$ cat config.mk
export PLATFORM = asap7
export DESIGN_NAME = writeback_stage
export DESIGN_NICKNAME = d
export VERILOG_FILES = /design/src/rtl/writeback_stage.sv
export SDC_FILE = /design/constraint.sdc
export NUM_CORES = 1
export LEC_CHECK = 0
export ABC_AREA = 0
export BUFFER_PORTS_ARGS = -buffer_cell BUFx2_ASAP7_75t_R
export CELL_PAD_IN_SITES_DETAIL_PLACEMENT = 1
export CELL_PAD_IN_SITES_GLOBAL_PLACEMENT = 1
export CORE_ASPECT_RATIO = 0.75
export CORE_MARGIN = 0.75
export CORE_UTILIZATION = 38
export CORNER = TC
export CTS_BUF_LIST = BUFx4_ASAP7_75t_R
export DETAILED_ROUTE_END_ITERATION = 16
export PLACE_DENSITY = 0.87
export SLEW_MARGIN = 20
export SYNTH_ARGS = -nofsm -noshare
export SYNTH_HDL_FRONTEND = slang
export SYNTH_SLANG_ARGS = --single-unit
export TNS_END_PERCENT = 100
$ cat constraint.sdc
# times in ps, capacitances in fF
create_clock -name clk -period 278 [get_ports clk]
set_input_delay 13.9 -clock clk [delete_from_list [all_inputs] [get_ports clk]]
set_output_delay 13.9 -clock clk [all_outputs]
set_load 2 [all_outputs]
$ cat src/rtl/writeback_stage.sv
// Final pipeline stage: commits ALU results and aligned load data to the register file,
// and keeps a one-cycle forwarding copy of the last write plus a retire counter.
module writeback_stage #(
  parameter int XW = 32
) (
  input  logic          clk,
  input  logic          rst_n,
  input  logic          mem_valid_ip,
  output logic          mem_ready_op,
  input  logic [4:0]    mem_rd_ip,
  input  logic          mem_reg_wr_ip,
  input  logic          mem_is_load_ip,
  input  logic [2:0]    mem_funct3_ip,
  input  logic [XW-1:0] mem_result_ip,
  input  logic          dmem_rvalid_ip,
  input  logic [XW-1:0] dmem_rdata_ip,
  output logic          wr_en_op,
  output logic [4:0]    wr_addr_op,
  output logic [XW-1:0] wr_data_op,
  output logic          fwd_valid_op,
  output logic [4:0]    fwd_addr_op,
  output logic [XW-1:0] fwd_data_op,
  output logic          err_op,
  output logic [31:0]   retired_count_op
);

  typedef enum logic {IDLE = 1'b0, WAIT_MEM = 1'b1} state_e;

  state_e        state_q, state_d;
  logic [4:0]    ld_rd_q, ld_rd_d;
  logic [2:0]    ld_f3_q, ld_f3_d;
  logic [1:0]    ld_a_q, ld_a_d;
  logic          ld_wr_q, ld_wr_d;
  logic          wr_en_q, wr_en_d;
  logic [4:0]    wr_addr_q, wr_addr_d;
  logic [XW-1:0] wr_data_q, wr_data_d;
  logic          fwd_valid_q, fwd_valid_d;
  logic [4:0]    fwd_addr_q, fwd_addr_d;
  logic [XW-1:0] fwd_data_q, fwd_data_d;
  logic          err_q, err_d;
  logic [31:0]   cnt_q, cnt_d;

  logic          ld_err;
  logic [XW-1:0] byte_sh, half_sh, ld_data;

  assign mem_ready_op = (state_q == IDLE);

  // Legality of a load, judged on its funct3 and the low address bits.
  always_comb begin
    ld_err = 1'b0;
    case (mem_funct3_ip)
      3'b000, 3'b100: ld_err = 1'b0;
      3'b001, 3'b101: ld_err = mem_result_ip[0];
      3'b010:         ld_err = |mem_result_ip[1:0];
      default:        ld_err = 1'b1;
    endcase
  end

  always_comb begin
    byte_sh = dmem_rdata_ip >> {ld_a_q, 3'b000};
    half_sh = dmem_rdata_ip >> {ld_a_q[1], 4'b0000};
    case (ld_f3_q)
      3'b000:  ld_data = {{(XW-8){byte_sh[7]}}, byte_sh[7:0]};
      3'b100:  ld_data = {{(XW-8){1'b0}}, byte_sh[7:0]};
      3'b001:  ld_data = {{(XW-16){half_sh[15]}}, half_sh[15:0]};
      3'b101:  ld_data = {{(XW-16){1'b0}}, half_sh[15:0]};
      default: ld_data = dmem_rdata_ip;
    endcase
  end

  always_comb begin
    state_d     = state_q;
    ld_rd_d     = ld_rd_q;
    ld_f3_d     = ld_f3_q;
    ld_a_d      = ld_a_q;
    ld_wr_d     = ld_wr_q;
    wr_en_d     = 1'b0;
    wr_addr_d   = wr_addr_q;
    wr_data_d   = wr_data_q;
    err_d       = 1'b0;
    cnt_d       = cnt_q;
    fwd_valid_d = wr_en_q;
    fwd_addr_d  = wr_en_q ? wr_addr_q : fwd_addr_q;
    fwd_data_d  = wr_en_q ? wr_data_q : fwd_data_q;
    case (state_q)
      IDLE: begin
        if (mem_valid_ip) begin
          if (!mem_is_load_ip) begin
            wr_en_d   = mem_reg_wr_ip && (mem_rd_ip != 5'd0);
            wr_addr_d = mem_rd_ip;
            wr_data_d = mem_result_ip;
            cnt_d     = cnt_q + 32'd1;
          end else if (ld_err) begin
            err_d = 1'b1;
          end else begin
            ld_rd_d = mem_rd_ip;
            ld_f3_d = mem_funct3_ip;
            ld_a_d  = mem_result_ip[1:0];
            ld_wr_d = mem_reg_wr_ip;
            state_d = WAIT_MEM;
          end
        end
      end
      WAIT_MEM: begin
        if (dmem_rvalid_ip) begin
          wr_en_d   = ld_wr_q && (ld_rd_q != 5'd0);
          wr_addr_d = ld_rd_q;
          wr_data_d = ld_data;
          cnt_d     = cnt_q + 32'd1;
          state_d   = IDLE;
        end
      end
      default: state_d = IDLE;
    endcase
  end

  always_ff @(posedge clk) begin
    if (!rst_n) begin
      state_q     <= IDLE;
      ld_rd_q     <= '0;
      ld_f3_q     <= '0;
      ld_a_q      <= '0;
      ld_wr_q     <= 1'b0;
      wr_en_q     <= 1'b0;
      wr_addr_q   <= '0;
      wr_data_q   <= '0;
      fwd_valid_q <= 1'b0;
      fwd_addr_q  <= '0;
      fwd_data_q  <= '0;
      err_q       <= 1'b0;
      cnt_q       <= '0;
    end else begin
      state_q     <= state_d;
      ld_rd_q     <= ld_rd_d;
      ld_f3_q     <= ld_f3_d;
      ld_a_q      <= ld_a_d;
      ld_wr_q     <= ld_wr_d;
      wr_en_q     <= wr_en_d;
      wr_addr_q   <= wr_addr_d;
      wr_data_q   <= wr_data_d;
      fwd_valid_q <= fwd_valid_d;
      fwd_addr_q  <= fwd_addr_d;
      fwd_data_q  <= fwd_data_d;
      err_q       <= err_d;
      cnt_q       <= cnt_d;
    end
  end

  assign wr_en_op         = wr_en_q;
  assign wr_addr_op       = wr_addr_q;
  assign wr_data_op       = wr_data_q;
  assign fwd_valid_op     = fwd_valid_q;
  assign fwd_addr_op      = fwd_addr_q;
  assign fwd_data_op      = fwd_data_q;
  assign err_op           = err_q;
  assign retired_count_op = cnt_q;

endmodule

Word-level counts from Yosys, hierarchy flattened
Cells that the tools add are included.

word-level totals
  logic and storage cells = 67
  output and inout port bits = 110
  input port bits = 78
  bits in registers = 121

cells by class
  reductions and logical operators = 12
  shift-type cells = 2
  bitwise gates (word level) = 5
  $add $sub $neg = 1
  equal/unequal tests = 10
  muxes and demuxes = 24

operators with widths
  kind                                                             number
  32-bit two-way mux                                               6
  32-bit case mux with 2 select lines                              2
  32-bit case mux with 4 select lines                              1
  32-bit by 1-bit adder with 32-bit output, second input constant  1
  32-bit by 5-bit >> shifter with 16-bit output                    1
  32-bit by 5-bit >> shifter with 8-bit output                     1
  5-bit two-way mux                                                3
  3-bit == test, second input constant                             4
  5-bit case mux with 2 select lines                               1
  5-bit nonzero test                                               2
  1-bit two-way mux                                                8
  3-bit by 1-bit == test with 1-bit output, second input constant  2
  3-bit logical NOT                                                2
  2-bit != test, second input constant                             3
  2-bit OR reduction                                               3
  1-bit inverter                                                   5
  1-bit case mux with 2 select lines                               2
  4-bit AND reduction                                              1
  4-bit OR reduction                                               1
  3-bit by 2-bit == test with 1-bit output, second input constant  1
  1-bit case mux with 3 select lines                               1
  3-bit AND reduction                                              1
  1-bit logical AND                                                2

Depth between registers and ports, before layout
Gate-level depths: netlist of run 1.

  word-level depth = 7
  gate-level depth with buffers = 7
  gate-level depth less buffers = 6

Least setup slack after synthesis of run 1
OpenSTA, ideal clock, no wires.

  path kind = register to register
  start = register cnt_q[10], in the netlist retired_count_op[10]
  end = register cnt_q[31], in the netlist retired_count_op[31]
  data arrival time = 297.8 ps
  stages on the path, launching flop included = 7
  clock period less this slack = 312.6 ps
  library setup time = 14.8 ps
  path buffers = 0
  required time = 263.2 ps
  path slack = -34.6 ps
  path through = DFFHQNx1 -> OR4x1 -> OR4x1 -> OR4x2 -> OR5x1 -> XNOR2x1 -> AND2x4

on the way
  longest elaborated chain between the ends = 4
  elaborated cells on any way between the ends = 5
  classes of those cells = add/sub: 1; mux: 4

ends and longest elaborated chain
  item                                          line     source
  start, declared                               41       logic [31:0] cnt_q, cnt_d;
  start signal, assigned                        145      cnt_q <= cnt_d;
  32-bit by 1-bit adder with 32-bit output (*)  92, 109
  32-bit two-way mux                            88       if (!mem_is_load_ip) begin
  32-bit two-way mux                            87       if (mem_valid_ip) begin
  32-bit case mux with 2 select lines (*)       85       case (state_q)

Mark *: on every way between the ends. The rest lies on a longest branch, timed or not. The select of a mux whose other input is x is not followed.
A chain may end at the register's enable or synchronous reset.

Final worst setup path of run 1
  start = register cnt_q[11], in the netlist retired_count_op[11]
  end = register cnt_q[31], in the netlist retired_count_op[31]

Same word-level chain as after synthesis.

==> results of run 1 <==
[cell type report]
class | count | area (um^2) | share of cell area
sequential | 121 | 35.3 | 0.294
clock buffer | 17 | 1.74 | 0.0144
multi-input combinational | 429 | 43.7 | 0.363
timing repair buffer | 376 | 29.2 | 0.243
inverter | 118 | 5.21 | 0.0433
tap | 96 | 2.80 | 0.0233
clock inverter | 15 | 2.29 | 0.0191
[worst max-delay path: cells and delay by family, from the launching register on]
family	cells	cell delay (ps)
XOR/XNOR	1	17
flip-flops	1	58
AND/OR/NAND/NOR	5	221
[logic make-up (layout without fill, tap and decap cells)]
logic type / count (synthesis) / in the layout
xor+xnor: 17 / 17
simple gates: 204 / 204
buf+inv: 164 / 526
flops: 121 / 121
compound gates: 207 / 208
[stage by stage]
| stage | TNS [ps] | power (uW) | instance area (um^2) | hold WS, ps |
|---|---|---|---|---|
| floorplan | -187 | 693 | 87.4 | 24.2 |
| detailed placement | -201 | 756 | 106 | 45.1 |
| finish | -203 | 1170 | 120 | 5.81 |
| global placement | -163 | 754 | 106 | 44.4 |
| CTS | -164 | 1160 | 118 | 0.355 |
| global route | -369 | 1200 | 120 | 0.717 |
[layout by cell type, fill, tap and decap left out, drive strengths merged, types with 8 or more instances in the layout]
cell,netlist,final
OR4,20,20
AND3,27,27
AO32,24,24
OR3,28,28
AO221,9,10
OA21,42,42
AND2,54,54
OA211,60,60
INV,118,130
AO21,62,62
OAI21,8,8
XNOR2,17,17
DFFHQN,121,121
BUF,46,393
NAND2,56,56
[cells in the mapped netlist]
cell type,count
OR5x1,6
OA222x2,1
AO221x1,9
OAI21x1,8
NAND2x1,56
OR2x2,6
AO21x1,62
AO32x1,24
XNOR2x1,4
AND4x1,1
AO22x1,1
NOR3x1,1
AND5x1,3
OA211x2,60
NOR2x1,2
AND3x1,27
OR3x1,28
OR4x2,1
INVx1,118
AND2x2,53
OR4x1,19
BUFx2,46
OA21x2,42
AND2x4,1
DFFHQNx1,121
XNOR2x2,13
[report_power, final]
group          internal (uW)  leakage [uW]  switching [uW]
sequential               540        0.0269            11.3
combinational            116        0.0926             105
clock                    145       0.00415             255
[state kept, by name (all words and copies together) (netlist names), 2 cells and up]
| register | flops |
|---|---|
| ld_f3_q | 3 |
| wr_addr_op | 5 |
| ld_rd_q | 5 |
| fwd_data_op | 32 |
| wr_data_op | 32 |
| ld_a_q | 2 |
| retired_count_op | 32 |
| fwd_addr_op | 5 |
[how the worst min path moves through the flow]
stage	endpoint
after floorplan	state_q
after global placement	state_q
after global routing	ld_rd_q[0]
final	wr_en_op
after CTS	wr_data_op[30]
after detailed placement	state_q
[timing repair]
| action | in CTS | in global routing |
|---|---|---|
| gates resized for setup | 1 | 5 |
| endpoints found under the setup margin | 30 | 39 |
| pin swaps | 17 | 24 |
| cloned | 1 | 2 |
| setup buffers | 6 | 14 |
| hold endpoints to repair | 46 | 5 |
| hold buffers | 113 | 5 |
[layer usage]
metal / routed length [um] / part of all wire / GRT usage
M7: 0 / 0 / 0
M6: 0 / 0 / 0
M5: 187 / 0.067 / 0.0552
M4: 282 / 0.10 / 0.0393
M3: 1270 / 0.46 / 0.229
M2: 1040 / 0.37 / 0.262
==> results_dict.tcl, run 1 <==
set metrics [dict create \
    drt-wirelength-per-cell_um 2.37 \
    stdcell_count 1172 \
    synth-simple-area-share 0.213 \
    n_fill_cell 1703 \
    syn_area_per_cell_um2 0.122 \
    max_cap_viol_count 0 \
    ys_seq_area_frac 0.405 \
    synth_compound_area_frac 0.253 \
    drive_gt1_frac 0.550 \
    dpl.hpwl_mm 1.77 \
    cts_buffer_depth 2 \
    die_x_um 19.0 \
    path_max_fanout 6 \
    rsz0062_at_grt "yes" \
    end_kind "register" \
    synthTopCellsByArea "DFFHQNx1, OA211x2, AO21x1" \
    setup_viol 16 \
    endpoint "retired_count_op[31]" \
    cts_root_buffer "BUFx4" \
    die_area_um2 278 \
    max_freq_ghz 3.23 \
    r2r_slack_ps -32 \
    area_delta_synth_final_pct 37.8 \
    synthAdderAreaFrac 0 \
    core_um2 226 \
    cpMaxStageDelayCell "DFFHQNx1" \
    crit_type "reg -> reg" \
    start_util 0.386 \
    cp-start-kind "register" \
    insertion_delay_ps 77 \
    first_iter_violations 198 \
    postRouteWirelength_mm 2.78 \
    pre_cts_slack_ps -24.7 \
    hp-class "in -> reg" \
    grt_use_total 0.119 \
    cp_cell_sequence "OR4x1, OR4x1, OR4x2, OR5x1, XNOR2x1, AND2x4" \
    drv_slew 0 \
    violations "negative setup slack" \
    synth_xor_area_frac 0.0319 \
    required_ps 342 \
    via_per_inst 7.16 \
    hold_depth 6 \
    rr_startpoint "retired_count_op[11]" \
    synthDominantCellAreaShare 0.405 \
    tightest_slew_ps 137 \
    grt_max_degree 74 \
    fin_nets 1141 \
    drc 0 \
    gp_congestion 0.571 \
    worstHoldStart "dmem_rvalid_ip" \
    r2r.worst_path.cells 6 \
    cts_buffers 17 \
    period_minus_slack_ps 310 \
    fin_crit_sh 1.12 \
    rows 48 \
    syn_area_um2 87.2 \
    diodes 0 \
    max_stage_delay_ps 58 \
    setup_ws_ps -32.0 \
    dr.pass1.iters 6 \
    hold_viol_final 0 \
    worst_r2r_endpoint "retired_count_op[31]" \
    power_density_nw_per_um2 9760 \
    path_common_cell "OR4x1" \
    clkSlewWorstSetupHoldPaths_ps 28 \
    vias 8389 \
    status "finished, violations left" \
    relSlewSlack 0.573 \
    worstPathArrival_ps 374 \
    die_h_um 14.6 \
    htreeDepth 4 \
    synth_fp_nets 791 \
    cts.sinks 121 \
    final_util 0.532 \
    ir_drop_uv 3660 \
    drtAntennaViolNets 0 \
    grt_overflow 0 \
    p_leak_uw 0.124 \
    startpoint "retired_count_op[11]" \
    grt_pass1_vias 8018 \
    yosysWarningCount 1 \
    dp_cells 1001 \
    io_pins 188 \
    skew_ps 6.08 \
    synth_area_leader_cell "DFFHQNx1" \
    synth-seq-cells 121 \
    synth_comb_area_leader "compound AO/OA/AOI/OAI gates" \
    syn_inst 713 \
    grt_pass1_wl_mm 4.17 \
    port_buffers 187 \
    cts_tree "built" \
    synth_cell_types 26 \
]
Power figures use the tool's default switching activity.
==> run 2: changes to the inputs <==
--- a/config.mk
+++ b/config.mk
@@ -6,7 +6,8 @@
 export NUM_CORES = 1
 export LEC_CHECK = 0
 export ABC_AREA = 0
-export BUFFER_PORTS_ARGS = -buffer_cell BUFx2_ASAP7_75t_R
+export BUFFER_PORTS_ARGS = -buffer_cell BUFx3_ASAP7_75t_R
+export CAP_MARGIN = 15
 export CELL_PAD_IN_SITES_DETAIL_PLACEMENT = 1
 export CELL_PAD_IN_SITES_GLOBAL_PLACEMENT = 1
 export CORE_ASPECT_RATIO = 0.75
@@ -15,6 +16,7 @@
 export CORNER = TC
 export CTS_BUF_LIST = BUFx4_ASAP7_75t_R
 export DETAILED_ROUTE_END_ITERATION = 16
+export MAX_ROUTING_LAYER = M5
 export PLACE_DENSITY = 0.87
 export SLEW_MARGIN = 20
 export SYNTH_ARGS = -nofsm -noshare
==> run 2 against run 1 <==
- the run still ends with negative setup slack unresolved
- combinational power grew 6%
- register-to-register slack better by 5 ps
- critical path depth stayed put
- die area did not move
- via count shrank 1.3%
- count of clock-buffer cells in the layout stayed put
- maximum frequency increased by 1.8%
- setup slack better by 5.5 ps
- total power rose by 0.93%
- final cell count fell by 0.77%
==> results_dict.tcl, run 2 (synthesis gave the netlist of run 1 again) <==
set metrics [dict create \
    power_density_nw_per_um2 9680 \
    fin_crit_sh 1.10 \
    grt_overflow 0 \
    wl_m3_mm 1.29 \
    p_comb_frac 0.197 \
    violations "negative setup slack" \
    stdcell_count 1163 \
    dpl.hpwl_mm 1.81 \
    fin_nets 1132 \
    gp_congestion 0.598 \
    top_layer_used "M5" \
    setup_viol 13 \
    die_h_um 14.6 \
    mostFrequentLayoutCells "BUFx3, BUFx2, DFFHQNx1" \
    vias 8283 \
    rsz0062_at_grt "yes" \
    skew_ps 5.79 \
    drc 0 \
    required_ps 342 \
    drive_gt1_frac 0.548 \
    holdWs_ps 4.05 \
    dr.pass1.iters 4 \
    insertion_delay_ps 77 \
    cts.sinks 121 \
    relSlewSlack 0.552 \
    port_buffers 187 \
    max_cap_viol_count 0 \
    max_freq_ghz 3.28 \
    core_um2 226 \
    cts_buffers 17 \
    cts_root_buffer "BUFx4" \
    dp_cells 1000 \
    ir_drop_uv 3950 \
    cts_tree "built" \
    swShare 0.313 \
    grt_pass1_vias 7932 \
    htreeDepth 4 \
    start_util 0.386 \
    die_x_um 19.0 \
    drv_slew 0 \
    via_per_inst 7.12 \
    die_area_um2 278 \
    area_delta_synth_final_pct 40.1 \
    placed_area_um2 108 \
    design_area_um2 122 \
    rows 48 \
    wl_m2_mm 1.08 \
    p_leak_uw 0.130 \
    first_iter_violations 251 \
    final_common_cell "BUFx3" \
    diodes 0 \
    setup_tns_ps -151 \
    worstPathArrival_ps 368 \
    status "finished, violations left" \
    drt-wirelength-per-cell_um 2.38 \
    postRouteWirelength_mm 2.77 \
    clkSlewWorstSetupHoldPaths_ps 27 \
    crit_type "reg -> reg" \
    route.m4.wl_um 242 \
    pre_cts_slack_ps -23.0 \
    io_pins 188 \
    path_max_fanout 6 \
    end_kind "register" \
    grt_max_degree 62 \
    sequentialPowerShare 0.466 \
    hold_viol_final 0 \
    cts_buffer_depth 2 \
    drtAntennaViolNets 0 \
    switching_power_uw 370 \
    cp-start-kind "register" \
    setup_ws_ps -26.6 \
    grt_pass1_wl_mm 4.18 \
    period_minus_slack_ps 305 \
    intPower_uw 813 \
    hp-class "in -> reg" \
    tightest_slew_ps 143 \
    grt_use_total 0.155 \
    clkPwrFrac 0.337 \
]
## run 2: cell types whose count changed in the layout (fill, tap and decap cells not counted), moves of 2 or more
cell and change:
BUFx6f -3, BUFx3 +175, INVx3 +2, INVx4 -2
BUFx2 -181
## run 2: layer usage
layer  global-route usage  vias to the layer above
M1                      -                     3128
M2                  0.272                     4440
M3                  0.236                      560
M4                 0.0291                      155
M5                 0.0445                        0
M6                      -                        0
M7                      -                        -
## run 2: critical path: stages (launching register included)
cell      delay [ps]
DFFHQNx1          57
OR4x1             44
OR4x1             43
OR4x2             56
OR5x1             53
XNOR2x1           16
AND2x4            20
## run 2: power groups by stage
stage / registers (uW) / logic, uW / clock network (uW)
after floorplan: 572 / 121 / 0
after CTS: 551 / 227 / 397
after detailed placement: 573 / 195 / 0
after global routing: 552 / 242 / 414
final: 551 / 234 / 399
after global placement: 572 / 193 / 0
## run 2: repair_timing
item                                   4_1_cts  5_1_grt
setup buffers                                4        4
pin swaps                                   14       11
endpoints found under the hold margin       52        3
hold buffers                               119        3
gates cloned                                 1        2
gates resized for setup                      2        3
setup endpoints to repair                   29       34
## run 2: final timing paths
kind | startpoint | to | slack [ps] | cells after the start
max | retired_count_op[11] | retired_count_op[31] | -27 | 6
min | mem_result_ip[1] | ld_a_q[1] | 4 | 4
max reg2reg | retired_count_op[11] | retired_count_op[31] | -27 | 6
min reg2reg | wr_data_op[22] | wr_data_op[22] | 67 | 2
## run 2: through the flow
step / util / total power (uW)
2_1_floorplan: - / 693
3_3_place_gp: 0.478 / 766
3_5_place_dp: 0.478 / 768
4_1_cts: 0.538 / 1170
5_1_grt: 0.541 / 1210
6_report: 0.541 / 1180
## run 2: cell type report
class	instances	area [um^2]
clock buffer	17	1.74
clock inverter	15	2.64
fill	1681	104
inverter	118	5.21
multi-input combinational	429	43.7
sequential	121	35.3
tap	96	2.80
timing repair buffer	367	30.8
==> run 3: changes to the inputs <==
--- a/config.mk
+++ b/config.mk
@@ -12,12 +12,12 @@
 export CELL_PAD_IN_SITES_GLOBAL_PLACEMENT = 1
 export CORE_ASPECT_RATIO = 0.75
 export CORE_MARGIN = 0.75
-export CORE_UTILIZATION = 38
+export CORE_UTILIZATION = 45
 export CORNER = TC
 export CTS_BUF_LIST = BUFx4_ASAP7_75t_R
 export DETAILED_ROUTE_END_ITERATION = 16
 export MAX_ROUTING_LAYER = M5
-export PLACE_DENSITY = 0.87
+export PLACE_DENSITY = 0.95
 export SLEW_MARGIN = 20
 export SYNTH_ARGS = -nofsm -noshare
 export SYNTH_HDL_FRONTEND = slang
==> constraint.sdc (replaced) <==
# times in ps, capacitances in fF
create_clock -name clk -period 380 [get_ports clk]
set_input_delay 19 -clock clk [delete_from_list [all_inputs] [get_ports clk]]
set_output_delay 19 -clock clk [all_outputs]
set_load 2 [all_outputs]
==> run 3 against run 2 <==
- the flow now finishes without violations
- sequential power fell by 27%
- routed wire length fell by 9.1%
- final area fell by 7.9%
- setup slack improved by 65 ps
- final cell count fell by 8.5%
- clock skew rose by 0.17 ps
- clock power fell by 37%
- global-route usage rose by 1.2 points
- via count fell by 5.7%
- critical endpoint is now wr_data_op[28]
- largest cell class unchanged
==> results_dict.tcl, run 3 (synthesis gave the netlist of run 1 again) <==
set metrics [dict create \
    pre_cts_slack_ps 50.7 \
    p_leak_uw 0.117 \
    fin_crit_sh 0.900 \
    diodes 0 \
    cpMaxStageDelayCell "AO221x1" \
    rsz0062_at_grt "no" \
    core_um2 191 \
    hold_viol_final 0 \
    cts_tree "built" \
    vias 7813 \
    cts_buffers 17 \
    die_area_um2 238 \
    drc 0 \
    first_iter_violations 172 \
    dpl.hpwl_mm 1.69 \
    drv_slew 0 \
    stdcell_count 1064 \
    mostFrequentLayoutCells "BUFx3, DFFHQNx1, INVx1" \
    io_pins 188 \
    hp-class "in -> reg" \
    holdWs_ps 4.93 \
    crit_type "reg -> reg" \
    max_cap_viol_count 0 \
    n_fill_cell 1460 \
    status "complete, no violations" \
    cp_cell_sequence "INVx1, AND3x1, AO22x1, AO221x1, AO21x1, AO32x1, BUFx2" \
    drive_gt1_frac 0.499 \
    ir_drop_uv 3870 \
    power_density_nw_per_um2 7180 \
    postRouteWirelength_mm 2.51 \
    design_area_um2 113 \
    endpoint "wr_data_op[28]" \
    path_max_fanout 16 \
    relSlewSlack 0.438 \
    required_ps 443 \
    final_common_cell "BUFx3" \
    cts_root_buffer "BUFx4" \
    worst_r2r_endpoint "wr_data_op[28]" \
    r2r_slack_ps 38 \
    worstPathArrival_ps 405 \
    skew_ps 5.96 \
    insertion_delay_ps 76 \
    grt_pass1_vias 7293 \
    max_stage_delay_ps 77 \
    grt_max_degree 87 \
    drtAntennaViolNets 0 \
    port_buffers 187 \
    cp-start-kind "register" \
    drt-wirelength-per-cell_um 2.36 \
    cts.sinks 121 \
    die_h_um 13.6 \
    dr.pass1.iters 4 \
    dp_cells 955 \
    fin_nets 1042 \
    area_delta_synth_final_pct 29.1 \
    clkSlewWorstSetupHoldPaths_ps 24 \
    setup_viol 0 \
    cts-resized-gates 0 \
    htreeDepth 4 \
    rr_startpoint "ld_a_q[0]" \
    period_minus_slack_ps 342 \
    regArea_um2 35.3 \
    grt_pass1_wl_mm 3.82 \
    ctsHoldBuffers 77 \
    r2r.worst_path.cells 7 \
    tightest_slew_ps 180 \
    max_freq_ghz 2.92 \
    gp_congestion 0.589 \
    end_kind "register" \
    grt_overflow 0 \
    startpoint "ld_a_q[0]" \
    die_x_um 17.6 \
    rows 44 \
    postCtsSetupBuffers 0 \
    setup_tns_ps 0 \
    multi_input_area_um2 43.4 \
    start_util 0.458 \
    grt_use_total 0.167 \
    via_per_inst 7.34 \
    cts_buffer_depth 2 \
    setup_ws_ps 38.0 \
    placed_area_um2 104 \
]
run 3: cell types whose count changed in the layout (fill, tap and decap cells not counted), moves of 3 or more:
cell	previous run	this run
BUFx3	236	198
BUFx6f	7	1
INVx2	1	5
INVx4	2	5
INVx6	5	1
BUFx2	123	78
CKINVDCx5p33	3	0
run 3: power by group:
| group | switching (uW) | internal, uW | total (uW) | leakage (uW) |
|---|---|---|---|---|
| logic | 71.8 | 83.1 | 155 | 0.0870 |
| clock network | 153 | 97.4 | 250 | 0.00322 |
| registers | 8.03 | 395 | 403 | 0.0268 |
| total | 233 | 576 | 809 | 0.117 |
run 3: area by class of cell:
type	count	share of cell area
clock buffers	18	0.0163
clock inverters	13	0.00880
inverters	118	0.0458
multi-input cells	428	0.385
flip-flops and latches	121	0.313
well taps	88	0.0228
repair buffers	278	0.207
run 3: worst min-delay path by stage:
stage	start	end	slack, ps	cells after the start
after floorplan	dmem_rvalid_ip	state_q	33	2
after global placement	dmem_rvalid_ip	state_q	51	3
after detailed placement	dmem_rvalid_ip	state_q	52	3
after CTS	mem_result_ip[0]	err_op	1	4
after global routing	mem_result_ip[27]	wr_data_op[27]	0.2	4
final	mem_result_ip[22]	wr_data_op[22]	5	4
run 3: routing by layer:
| layer | global-route usage | wire length (um) |
|---|---|---|
| M2 | 0.299 | 930 |
| M3 | 0.245 | 1160 |
| M4 | 0.0385 | 294 |
| M5 | 0.0462 | 129 |
| M6 | - | 0 |
| M7 | - | 0 |
run 3: critical path, delay by kind of cell, from the launching register on:
family / cells / cell delay, ps
flip-flops: 1 / 60
buffers and inverters: 2 / 38
AND/OR/NAND/NOR: 1 / 47
AO/OA/AOI/OAI: 4 / 178
run 3: stage by stage:
stage	power, uW	utilization
after CTS	804	0.591
after global routing	828	0.591
final	809	0.591
after global placement	554	0.546
after detailed placement	556	0.546
after floorplan	506	-
